<file path="config.mk">
export PLATFORM = asap7
export DESIGN_NAME = texture_loader
export DESIGN_NICKNAME = d
export VERILOG_FILES = /design/src/rtl/texture_loader_pkg.sv /design/src/rtl/texture_loader_spi_sync_edge.sv /design/src/rtl/texture_loader.sv
export SDC_FILE = /design/constraint.sdc
export NUM_CORES = 1
export LEC_CHECK = 0
export BUFFER_PORTS_ARGS = -buffer_cell BUFx2_ASAP7_75t_R
export CORE_ASPECT_RATIO = 1.75
export CORE_UTILIZATION = 43
export CORNER = TC
export CTS_BUF_LIST = BUFx8_ASAP7_75t_R
export DETAILED_ROUTE_END_ITERATION = 10
export PLACE_DENSITY = 0.72
export SYNTH_ARGS = -nofsm -noshare
export SYNTH_HDL_FRONTEND = slang
export SYNTH_HIERARCHICAL = 1
export SYNTH_MINIMUM_KEEP_SIZE = 0
export SYNTH_SLANG_ARGS = --single-unit
</file>
<file path="constraint.sdc">
# times in ps, capacitances in fF
create_clock -name clk -period 670 [get_ports clk]
set_clock_uncertainty 20 [all_clocks]
set_input_delay 67 -clock clk [delete_from_list [all_inputs] [get_ports clk]]
set_output_delay 67 -clock clk [all_outputs]
set_load 5 [all_outputs]
</file>
<file path="src/rtl/texture_loader_pkg.sv">
// Shared constants for the host-loaded texture store: command code, address fields, FSM encodings.
package texture_loader_pkg;

  localparam logic [7:0] TEXLOAD_CMD_WRITE = 8'h02;

  localparam int TEX_ADDR_BITS = 13;
  localparam int TEX_SIDE_BIT  = 12;
  localparam int TEX_COL_MSB   = 11;
  localparam int TEX_COL_LSB   = 6;
  localparam int TEX_ROW_MSB   = 5;
  localparam int TEX_ROW_LSB   = 0;

  localparam logic [2:0] ST_IDLE    = 3'd0;
  localparam logic [2:0] ST_CMD     = 3'd1;
  localparam logic [2:0] ST_ADDR_HI = 3'd2;
  localparam logic [2:0] ST_ADDR_LO = 3'd3;
  localparam logic [2:0] ST_DATA    = 3'd4;
  localparam logic [2:0] ST_IGNORE  = 3'd5;

endpackage

</file>
<file path="src/rtl/texture_loader_spi_sync_edge.sv">
// Synchronises SPI sclk/mosi/csb into clk and flags sclk rise and csb rise/fall.
// Latency: 2 clk synchroniser + 1 clk edge detect; no backpressure (free-running sampler).
// Requires f_clk >= 4 * f_sclk.
module spi_sync_edge (
  input  logic clk,
  input  logic reset_n,
  input  logic spi_sclk,
  input  logic spi_mosi,
  input  logic spi_csb,
  output logic mosi_s,
  output logic csb_s,
  output logic sclk_rise,
  output logic csb_rise,
  output logic csb_fall
);

  logic sclk_m, sclk_s, sclk_prev;
  logic mosi_m;
  logic csb_m, csb_prev;

  always_ff @(posedge clk or negedge reset_n) begin
    if (!reset_n) begin
      sclk_m    <= 1'b0;
      sclk_s    <= 1'b0;
      sclk_prev <= 1'b0;
      mosi_m    <= 1'b0;
      mosi_s    <= 1'b0;
      csb_m     <= 1'b0;
      csb_s     <= 1'b0;
      csb_prev  <= 1'b0;
    end else begin
      sclk_m    <= spi_sclk;
      sclk_s    <= sclk_m;
      sclk_prev <= sclk_s;
      mosi_m    <= spi_mosi;
      mosi_s    <= mosi_m;
      csb_m     <= spi_csb;
      csb_s     <= csb_m;
      csb_prev  <= csb_s;
    end
  end

  assign sclk_rise = sclk_s & ~sclk_prev;
  assign csb_rise  = csb_s & ~csb_prev;
  assign csb_fall  = ~csb_s & csb_prev;

endmodule

</file>
<file path="src/rtl/texture_loader.sv">
// SPI-to-texture-memory write bridge: 02 <addr_hi> <addr_lo> <data...>, auto-incrementing address.
// Latency: we one clk after the 8th sampled sclk rise; no backpressure, host paces via sclk.
// Optional TEXTURE_LOADER_CHECKSUM_EN: 8-bit running sum of data bytes on checksum.
module texture_loader
  import texture_loader_pkg::*;
#(
  parameter int CHANNEL_BITS = 2,
  parameter int ADDR_BITS    = TEX_ADDR_BITS
) (
  input  logic                      clk,
  input  logic                      reset_n,
  input  logic                      spi_sclk,
  input  logic                      spi_mosi,
  input  logic                      spi_csb,
  output logic                      we,
  output logic [ADDR_BITS-1:0]      waddr,
  output logic [CHANNEL_BITS*3-1:0] wdata,
  output logic                      busy,
  output logic                      done,
  output logic [7:0]                checksum
);

  logic mosi_s, csb_s, sclk_rise, csb_rise, csb_fall;

  spi_sync_edge u_sync (
    .clk       (clk),
    .reset_n   (reset_n),
    .spi_sclk  (spi_sclk),
    .spi_mosi  (spi_mosi),
    .spi_csb   (spi_csb),
    .mosi_s    (mosi_s),
    .csb_s     (csb_s),
    .sclk_rise (sclk_rise),
    .csb_rise  (csb_rise),
    .csb_fall  (csb_fall)
  );

  logic [2:0]           state;
  logic [2:0]           bit_cnt;
  logic [6:0]           shreg;
  logic [ADDR_BITS-1:0] addr;
  logic                 wrote;
  logic [7:0]           rx_byte;
  logic                 byte_done;

  assign rx_byte   = {shreg, mosi_s};
  // csb_s gating makes a simultaneous CSb rise win over a completing byte
  assign byte_done = sclk_rise & ~csb_s & (bit_cnt == 3'd7);

  always_ff @(posedge clk or negedge reset_n) begin
    if (!reset_n) begin
      state   <= ST_IDLE;
      bit_cnt <= 3'd0;
      shreg   <= 7'd0;
      addr    <= '0;
      wrote   <= 1'b0;
      we      <= 1'b0;
      waddr   <= '0;
      wdata   <= '0;
      busy    <= 1'b0;
      done    <= 1'b0;
    end else begin
      we   <= 1'b0;
      done <= 1'b0;
      if (csb_s) begin
        state   <= ST_IDLE;
        bit_cnt <= 3'd0;
        busy    <= 1'b0;
        wrote   <= 1'b0;
        if (csb_rise) done <= wrote;
      end else begin
        if (sclk_rise) begin
          bit_cnt <= bit_cnt + 3'd1;
          shreg   <= rx_byte[6:0];
        end
        case (state)
          ST_IDLE: if (csb_fall) state <= ST_CMD;
          ST_CMD: if (byte_done) begin
            if (rx_byte == TEXLOAD_CMD_WRITE) begin
              state <= ST_ADDR_HI;
              busy  <= 1'b1;
            end else begin
              state <= ST_IGNORE;
            end
          end
          ST_ADDR_HI: if (byte_done) begin
            addr[ADDR_BITS-1:8] <= rx_byte[ADDR_BITS-9:0];
            state               <= ST_ADDR_LO;
          end
          ST_ADDR_LO: if (byte_done) begin
            addr[7:0] <= rx_byte;
            state     <= ST_DATA;
          end
          ST_DATA: if (byte_done) begin
            we    <= 1'b1;
            waddr <= addr;
            wdata <= rx_byte[CHANNEL_BITS*3-1:0];
            addr  <= addr + {{(ADDR_BITS-1){1'b0}}, 1'b1};
            wrote <= 1'b1;
          end
          default: state <= ST_IGNORE;
        endcase
      end
    end
  end

`ifdef TEXTURE_LOADER_CHECKSUM_EN
  always_ff @(posedge clk or negedge reset_n) begin
    if (!reset_n) begin
      checksum <= 8'h00;
    end else if (state == ST_CMD && byte_done && rx_byte == TEXLOAD_CMD_WRITE) begin
      checksum <= 8'h00;
    end else if (state == ST_DATA && byte_done) begin
      checksum <= checksum + rx_byte;
    end
  end
`else
  assign checksum = 8'h00;
`endif

endmodule
</file>
== After elaboration in Yosys (flattened, before gate mapping) ==
Index checks and enable logic that the tools add are counted.
Word-level totals
  input port bits: 5
  output and inout bits: 30
  register bits after elaboration: 57
  word-level logic and storage cells: 84
Operators by class
  muxes and demuxes: 26
  eq/ne operators: 14
  add/subtract/negate cells: 2
  bitwise logic cells: 8
  reduce and logical (&&, ||, !) cells: 15
Operator list (count)
  two-way mux 3 bit: 8
  one-hot mux 8 bit (2 select lines): 1
  one-hot mux 3 bit (5 select lines): 1
  nonzero test 2 bit: 7
  adder 13 x 1 -> 13 bit, second input constant: 1
  two-way mux 13 bit: 1
  two-way mux 1 bit: 12
  inequality test 3 x 2 -> 1 bit, second input constant: 4
  one-hot mux 5 bit (2 select lines): 1
  == test 8 x 2 -> 1 bit, second input constant: 1
  two-way mux 8 bit: 1
  AND reduction 4 bit: 2
  == test 3 x 2 -> 1 bit, second input constant: 2
  == test 3 bit, second input constant: 2
  inequality test 2 bit, second input constant: 3
  AND reduction 3 bit: 2
  AND 1 bit: 5
  two-way mux 5 bit: 1
  AND reduction 5 bit: 1
  AND reduction 2 bit: 2
  adder 3 x 1 -> 3 bit, second input constant: 1
  == test 3 x 1 -> 1 bit, second input constant: 1
  zero test 3 bit: 1
  NOT 1 bit: 3
  inequality test 2 x 1 -> 1 bit, second input constant: 1

== Logic depth before layout (Yosys ltp) ==
Gate-level depths: netlist (run 1).
  depth after elaboration: 7
  gate-level depth with buffers: 8
  gate-level depth less buffers: 8

== Hierarchy ==
The synthesis (run 1) kept the hierarchy.
By module, submodules not included
  texture_loader: area an instance 37.296 µm², times used 1, seq. area each 18.575 µm², cells an instance 266
  spi_sync_edge: area an instance 3.805 µm², times used 1, seq. area each 3.033 µm², cells an instance 18

== Least setup slack after synthesis (run 1) ==
Ideal clock, no wire load.
  path type: reg-to-reg
  start point: register u_sync.sclk_s
  end point: register waddr[10]
  buffers on the path: 1
  data arrival time: 284.7 ps
  clock period less this slack: 323.7 ps
  stages on the path, launching flop included: 9
  setup slack: 346.3 ps
  setup time: 19.0 ps
  data required time: 631.0 ps
  cell sequence: DFFASRHQNx1 INVx4 AND2x4 INVx1 OR5x1 OR2x2 INVx3 BUFx2 OA21x2
On the way
  longest elaborated chain between the ends: 4
Ends and longest elaborated chain
  start: declaration: line texture_loader_spi_sync_edge.sv:17  | logic sclk_m, sclk_s, sclk_prev;
  start signal: assignment: line texture_loader_spi_sync_edge.sv:33  | sclk_s <= sclk_m;
  AND 1 bit: line texture_loader_spi_sync_edge.sv:43  | assign sclk_rise = sclk_s & ~sclk_prev;
  net sclk_rise: line texture_loader.sv:23  | logic mosi_s, csb_s, sclk_rise, csb_rise, csb_fall;
  AND 1 bit (2 in a row): line texture_loader.sv:48  | assign byte_done = sclk_rise & ~csb_s & (bit_cnt == 3'd7);
  AND reduction 3 bit (no source line)
  end signal: assignment: line texture_loader.sv:96  | waddr <= addr;
  end: declaration: line texture_loader.sv:16  | output logic [ADDR_BITS-1:0] waddr,
The timed path passes the listed nets, and every way through them passes these cells.
A chain may end at the register's enable or synchronous reset.

== Worst setup path in the final report (run 1) ==
  start point: register u_sync.sclk_s
  end point: register wdata[0]
On the way
  longest elaborated chain between the ends: 4
Ends and longest elaborated chain
  AND 1 bit: line texture_loader_spi_sync_edge.sv:43
  net sclk_rise: line texture_loader.sv:23
  AND 1 bit (2 in a row): line texture_loader.sv:48
  AND reduction 3 bit (no source line)
  end signal: assignment: line texture_loader.sv:97  | wdata <= rx_byte[CHANNEL_BITS*3-1:0];
  end: declaration: line texture_loader.sv:17  | output logic [CHANNEL_BITS*3-1:0] wdata,
The timed path passes the listed nets, and every way through them passes these cells.

==> results of run 1 <==
-- logic make-up after synthesis --
logic type	after synthesis
simple gates	76
buf+inv	69
other cells	3
xor+xnor	2
flops	57
compound gates	77
-- cell usage in the layout, fill, tap and decap left out --
cell type / count
XOR2x2: 1
AOI21x1: 7
INVx4: 2
BUFx2: 29
NAND2x1: 14
OAI22x1: 1
NOR2x1: 4
AND4x1: 4
AO32x1: 1
AO22x1: 7
AOI22x1: 1
AO22x2: 1
OR5x1: 2
OR3x1: 29
AND2x4: 2
AND3x1: 9
TIELOx1: 8
BUFx8: 11
INVx3: 1
INVx1: 49
AO21x1: 17
NOR3x1: 1
XNOR2x2: 1
OA21x2: 31
OAI21x1: 8
OR4x1: 4
TIEHIx1: 57
OR2x2: 4
AND2x2: 3
DFFASRHQNx1: 57
OA211x2: 3
-- flip-flops by register name (all words and copies together) (netlist names), 3 cells and up --
name	count
addr	13
wdata	6
state	3
bit_cnt	3
shreg	7
waddr	13
-- worst min path at each step --
stage          cells past startpoint          start            end  slack [ps]
3_3_place_gp                       1   u_sync/csb_m   u_sync/csb_s          27
3_5_place_dp                       1  u_sync/mosi_m  u_sync/mosi_s          27
4_1_cts                            2        spi_csb   u_sync/csb_m          11
6_report                           2        spi_csb   u_sync/csb_m          13
2_1_floorplan                      0        reset_n        addr[0]          26
5_1_grt                            2       spi_sclk  u_sync/sclk_m          10
-- timing repair --
item                                   in CTS  in global routing
endpoints found under the hold margin       3                  0
hold buffers                                3                  0
gates resized for setup                     0                  0
-- per-layer routing --
metal | GRT usage | vias to the layer above
M6 | 0 | 0
M4 | 0.02848 | 27
M3 | 0.1447 | 122
M1 | - | 1033
M5 | 0.02721 | 0
M2 | 0.1256 | 1555
M7 | 0 | -
-- metrics by stage --
step / total power, W / utilization / setup slack, ps / std cells
after floorplan: 0.00008883 / - / 346.3 / 346
after global placement: 0.00009281 / 0.5033 / 262.9 / 446
after detailed placement: 0.00009293 / 0.5033 / 259.5 / 446
after CTS: 0.0001839 / 0.5277 / 257.1 / 463
after global routing: 0.0001893 / 0.5277 / 244.9 / 463
final: 0.0001828 / 0.5277 / 255.0 / 463
-- power by group --
group          switching [W]  internal, W
combinational      0.0000117   0.00000665
clock              0.0000350    0.0000560
sequential        0.00000553    0.0000679
-- critical path, stage by stage, from the launching register on --
cell	delay, ps
DFFASRHQNx1	66
INVx4	12
AND2x4	23
INVx1	21
OR5x1	114
OR2x2	53
INVx3	33
AND2x2	33
AO21x1	15
-- area by class of cell --
| class | instances | area, um2 |
|---|---|---|
| Tie cell | 65 | 2.843 |
| Sequential cell | 57 | 21.61 |
| Clock inverter | 3 | 0.1312 |
| Clock buffer | 11 | 1.925 |
| Multi-Input combinational cell | 155 | 15.56 |
| Tap cell | 94 | 2.741 |
| Inverter | 49 | 2.260 |
| Timing Repair Buffer | 29 | 2.114 |
| Fill cell | 541 | 44.02 |
==> impl_results.md, run 1 <==
- Minimum clock period: 415.0 ps
- Placer Congestion: 0.5019
- Post-synthesis compound-gate area fraction: 0.2001
- Top Metal Used: M5
- Remaining Overflow, GRT: 0
- Final HPWL DP: 509.1 um
- Run status: finished, final reports clean
- DR iter-0 viols: 73
- Die W: 9.390 um
- Flop-to-flop setup slack: 255 ps
- Most area-hungry cell type in the Yosys netlist: DFFASRHQNx1
- Req. time, crit path: 684 ps
- Routed length on M3: 396 um
- Post-Syn Area: 41.10 um2
- Kind of critical path: flip-flop to flip-flop
- Syn. warnings: 33
- WL M4: 55 um
- Die area: 140.2 um2
- Count of cell types in the netlist: 32
- Clock root buffer: BUFx8
- ANT cells: 0
- Hold Fails Final Rpt: 0
- # Post-CTS Setup Buffers: 0
- Sequential cell area fraction in the yosys report: 0.5257
- Vias per cell: 5.911
- Total negative slack: 0 ps
- Final number of setup-violating endpoints: 0
- Final net count: 371
- VDD IR-drop max: 1.015 mV
- Wire per inst: 1.542 um
- Critical path origin: u_sync/sclk_s
- Clock latency on the worst-skew pair: 52 ps
- Port Buf Inserts: 26
- CTS sink cnt: 57
- #FFs+latches synth: 57
- Simple-gate area share of the yosys netlist: 0.1706
- XOR/XNOR Fraction of Synth Area: 0.007804
- Slew margin rel.: 0.1559
- Hold WC Path Type: primary input to flip-flop
- Area contributors post-synth: DFFASRHQNx1 53%, OA21x2 7.7%, OR3x1 6.2%, INVx1 4.9%, AO21x1 3.6%
- Adder-cell area share of the yosys netlist: 0
- Total CTS buffers: 9
- Final ANT Viol Nets: 0
- Pwr dens: 3718 nW/um2
- Worst Setup EP: wdata[0]
- Pre-antenna DRT Iters: 4
- DRC: 0
- Largest family of logic cells by synthesized area: compound AO/OA/AOI/OAI gates
- Core area: 93.20 um2
- DRT M2 WL: 240 um
- Die Y: 14.93 um
- Hold_ws: 13.09 ps
- Largest net degree at the start of global routing: 58
- Worst Reg-to-Reg Cells: 8
- Mapped Avg Cell Area: 0.1447 um2
- Most common cell in the netlist: DFFASRHQNx1
- Final WL: 714 um
- First-pass GRT wire length: 1187 um
- Final instance area: 49.18 um2
- CTS tree: done
- Setup crit start kind: flip-flop
- Top post-synthesis cells by count: 57 x DFFASRHQNx1, 46 x INVx1, 31 x OA21x2
- Initial Util: 0.4410
- Vias: 2737
- Share of layout cells above drive strength 1: 0.2412
- Max Transition Viols Final: 0
- R2R Path End: wdata[0]
- Bufs on Longest Clock Path: 2
- IO Pins: 35
- H-tree levels: 3
- Main flop type after synthesis: DFFASRHQNx1
- Lkg Pwr: 34.51 nW
- Yosys top cell area share: 0.5257
- Vias in the first global route: 2560
- Final Cycle Share: 0.6194
- RSZ-0062 raised after global routing: false
- Least-Margin Pin Slew: 270.1 ps
- Core Rows: 47
- Crit path max fanout: 27
- Fmax: 2410 MHz
- Post-Place Cell Area: 46.90 um2
- Aggregate global-route resource usage: 0.06699
- Max-cap viol count: 0
- CTS clk-pin slew, worst paths: 13 ps
- Ys async rst share: 1.000
- Post-Synthesis Cells: 284
- Worst EP arrival: 429 ps
- Endpoint class of the critical path: flip-flop
- Critical R2R Launch: u_sync/sclk_s
- Area Overhead vs Synth: 19.65%
Power figures use the tool's default switching activity.
==> inputs of run 2 (changes only) <==
- PLACE_DENSITY: 0.72 -> 0.75
- clock period: 670 -> 370 ps (I/O delays scaled with it)
==> run 2 against run 1 <==
  * Clock-buffer cell count increased by 2
  * Setup slack got worse by 220 ps
  * Final cell count increased by 3.7%
  * Non-clock buffer count increased by 16
  * Critical endpoint is now wdata[1]
  * Fmax increased by 22%
  * Global-route usage increased by 0.45 points
  * Via count increased by 3.3%
  * Die area unchanged
  * Register-to-register slack got worse by 220 ps
==> impl_results.md, run 2 (synthesis gave the netlist of run 1 again) <==
- Run status: finished, final reports clean
- Multi-input gate area: 15.56 um2 (unchanged)
- Die area: 140.2 um2 (unchanged)
- Delay of the slowest critical-path stage: 67 ps (-47 ps)
- Largest regs: addr: 13 flops, waddr: 13 flops, shreg: 7 flops
- Final WL: 768 um (+7.6%)
- Vias per cell: 5.888 (-0.41%)
- Bufs on Longest Clock Path: 2 (unchanged)
- Sw Ratio: 0.2788 (-0.006943)
- Vias: 2826 (+3.3%)
- Placer Congestion: 0.5164 (+2.9%)
- Pre-antenna DRT Iters: 2 (-2)
- RSZ-0062 raised after global routing: false
- Final Cycle Share: 0.9185 (+0.2991)
- Total CTS buffers: 9 (unchanged)
- IO Pins: 35 (unchanged)
- Remaining Overflow, GRT: 0 (unchanged)
- Vias in the first global route: 2683 (+4.8%)
- Comb power frac: 0.100 (about the same)
- Worst EP arrival: 355 ps (-74 ps)
- Share of layout cells above drive strength 1: 0.2824 (+0.04119)
- Final ANT Viol Nets: 0 (unchanged)
- Largest net degree at the start of global routing: 47 (-19%)
- Die W: 9.390 um (unchanged)
- FILL cells: 508 (-6.1%)
- Max-cap viol count: 0 (unchanged)
- Psw: 0.00009897 W (+89%)
- Pwr dens: 6980 nW/um2 (+88%)
- Endpoint class of the critical path: flip-flop
- H-tree levels: 3 (unchanged)
- Minimum clock period: 339.9 ps (-75.16 ps)
- Total negative slack: 0 ps (unchanged)
- DR iter-0 viols: 62 (-15%)
- CTS tree: done
- Final number of setup-violating endpoints: 0 (unchanged)
- VDD IR-drop max: 1.665 mV (+64%)
- Critical-path top delay cell: DFFASRHQNx1
- Worst path bufs/invs: 4 (+1)
- Clock latency on the worst-skew pair: 52 ps (about the same)
- First-pass GRT wire length: 1242 um (+4.6%)
- CTS clk-pin slew, worst paths: 13 ps (about the same)
- Final net count: 387 (+4.3%)
- Core Rows: 47 (unchanged)
- DP Worst Slack: 34.76 ps (-224.8 ps)
- Area Overhead vs Synth: 23.73%
- Fmax: 2942 MHz (+22%)
- Hold Fails Final Rpt: 0 (unchanged)
- Top delay family on crit path: simple AND/OR/NAND/NOR gates
- Kind of critical path: flip-flop to flip-flop
- Final HPWL DP: 568.5 um (+12%)
- Clock share of power: 0.526 (+0.028)
- DRC: 0 (unchanged)
- Aggregate global-route resource usage: 0.07150 (+0.004503)
- Hold WC Path Type: primary input to async pin
- Post_cts resized: 0 (unchanged)
- Initial Util: 0.4410 (unchanged)
- Most frequent cells in the layout: 57 x DFFASRHQNx1, 57 x TIEHIx1, 46 x INVx1
- CTS sink cnt: 57 (unchanged)
- Clock root buffer: BUFx8
- Die Y: 14.93 um (unchanged)
- Cell internal pwr: 0.0002560 W (+96%)
- Slew margin rel.: 0.5624 (+0.4065)
- Core area: 93.20 um2 (unchanged)
- Least-Margin Pin Slew: 140.0 ps (-130.1 ps)
- ANT cells: 0 (unchanged)
- Max Transition Viols Final: 0 (unchanged)
- FF+latch area: 21.61 um2 (unchanged)
- Crit path max fanout: 14 (-48%)
- Cell Chain, Critical Path: INVx4, AND2x4, INVx1, OR5x1, OR2x2, INVx3, BUFx6f, OA21x2
- Lkg Pwr: 37.19 nW (+7.8%)
- Setup crit start kind: flip-flop
- Sequential cell fraction of total power: 0.375 (-0.027)
- Post-route setup slack: 30.14 ps (-224.8 ps)
- Wire per inst: 1.600 um (+3.8%)
- Port Buf Inserts: 26 (unchanged)
- Req. time, crit path: 385 ps (-299 ps)
==> run 2: cell count changes in the layout (fill, tap and decap cells not counted) <==
| cell | previous run | this run |
|---|---|---|
| INVx2 | 0 | 1 |
| INVx1 | 49 | 46 |
| INVx3 | 1 | 2 |
| BUFx3 | 0 | 6 |
| BUFx6f | 0 | 1 |
| BUFx2 | 29 | 38 |
| BUFx8 | 11 | 13 |
==> run 2: final cells by class <==
cell class | instances | share of cell area
Sequential cell | 57 | 0.4249
Multi-Input combinational cell | 155 | 0.3059
Timing Repair Buffer | 45 | 0.06766
Tie cell | 65 | 0.05591
Tap cell | 94 | 0.05390
Clock buffer | 13 | 0.04472
Inverter | 49 | 0.04444
Clock inverter | 2 | 0.002580
==> run 2: final timing paths <==
kind / start / endpoint / slack [ps] / depth (start not counted)
max: u_sync/sclk_s / wdata[1] / 30 / 8
min: reset_n / waddr[10] / 16 / 4
max reg2reg: u_sync/sclk_s / wdata[1] / 30 / 8
min reg2reg: u_sync/sclk_m / u_sync/sclk_s / 26 / 1
max in group asynchronous: reset_n / u_sync/mosi_s / 259 / 4
min in group clk: spi_csb / u_sync/csb_m / 17 / 4
==> run 2: per-layer routing <==
layer / global-route usage / wire, um / up-vias
M7: 0 / 0 / -
M6: 0 / 0 / 0
M5: 0.03160 / 25 / 0
M4: 0.02819 / 61 / 31
M3: 0.1622 / 444 / 143
M2: 0.1238 / 236 / 1586
M1: - / - / 1066
==> run 2: timing repair <==
item	4_1_cts	5_1_grt
setup buffers	0	0
hold buffers	12	0
endpoints found under the setup margin	0	0
hold endpoints to repair	14	0
==> run 2: power groups by stage <==
stage	registers (W)	logic, W	clock network, W
after global placement	0.000135	0.0000326	0
after detailed placement	0.000136	0.0000330	0
final	0.000133	0.0000354	0.000187
after floorplan	0.000133	0.0000277	0
after global routing	0.000133	0.0000374	0.000196
after CTS	0.000133	0.0000351	0.000188
==> run 2: per-stage QoR <==
stage          cells  instance area [um2]    util  hold slack, ps  power (W)
6_report         480                50.86  0.5457           15.97  0.0003550
5_1_grt          480                50.86  0.5457           13.66  0.0003666
4_1_cts          480                50.86  0.5457           15.09  0.0003565
3_5_place_dp     453                47.57  0.5105           22.31  0.0001685
3_3_place_gp     453                47.57  0.5105           21.22  0.0001681
2_1_floorplan    346                43.81       -          -4.163  0.0001608
==> run 2: worst reg2reg max path, stage delays in order, from the launching register on <==
cell         delay, ps
DFFASRHQNx1         67
INVx4               12
AND2x4              23
INVx1               21
OR5x1               64
OR2x2               34
INVx3               22
BUFx6f              31
OA21x2              28
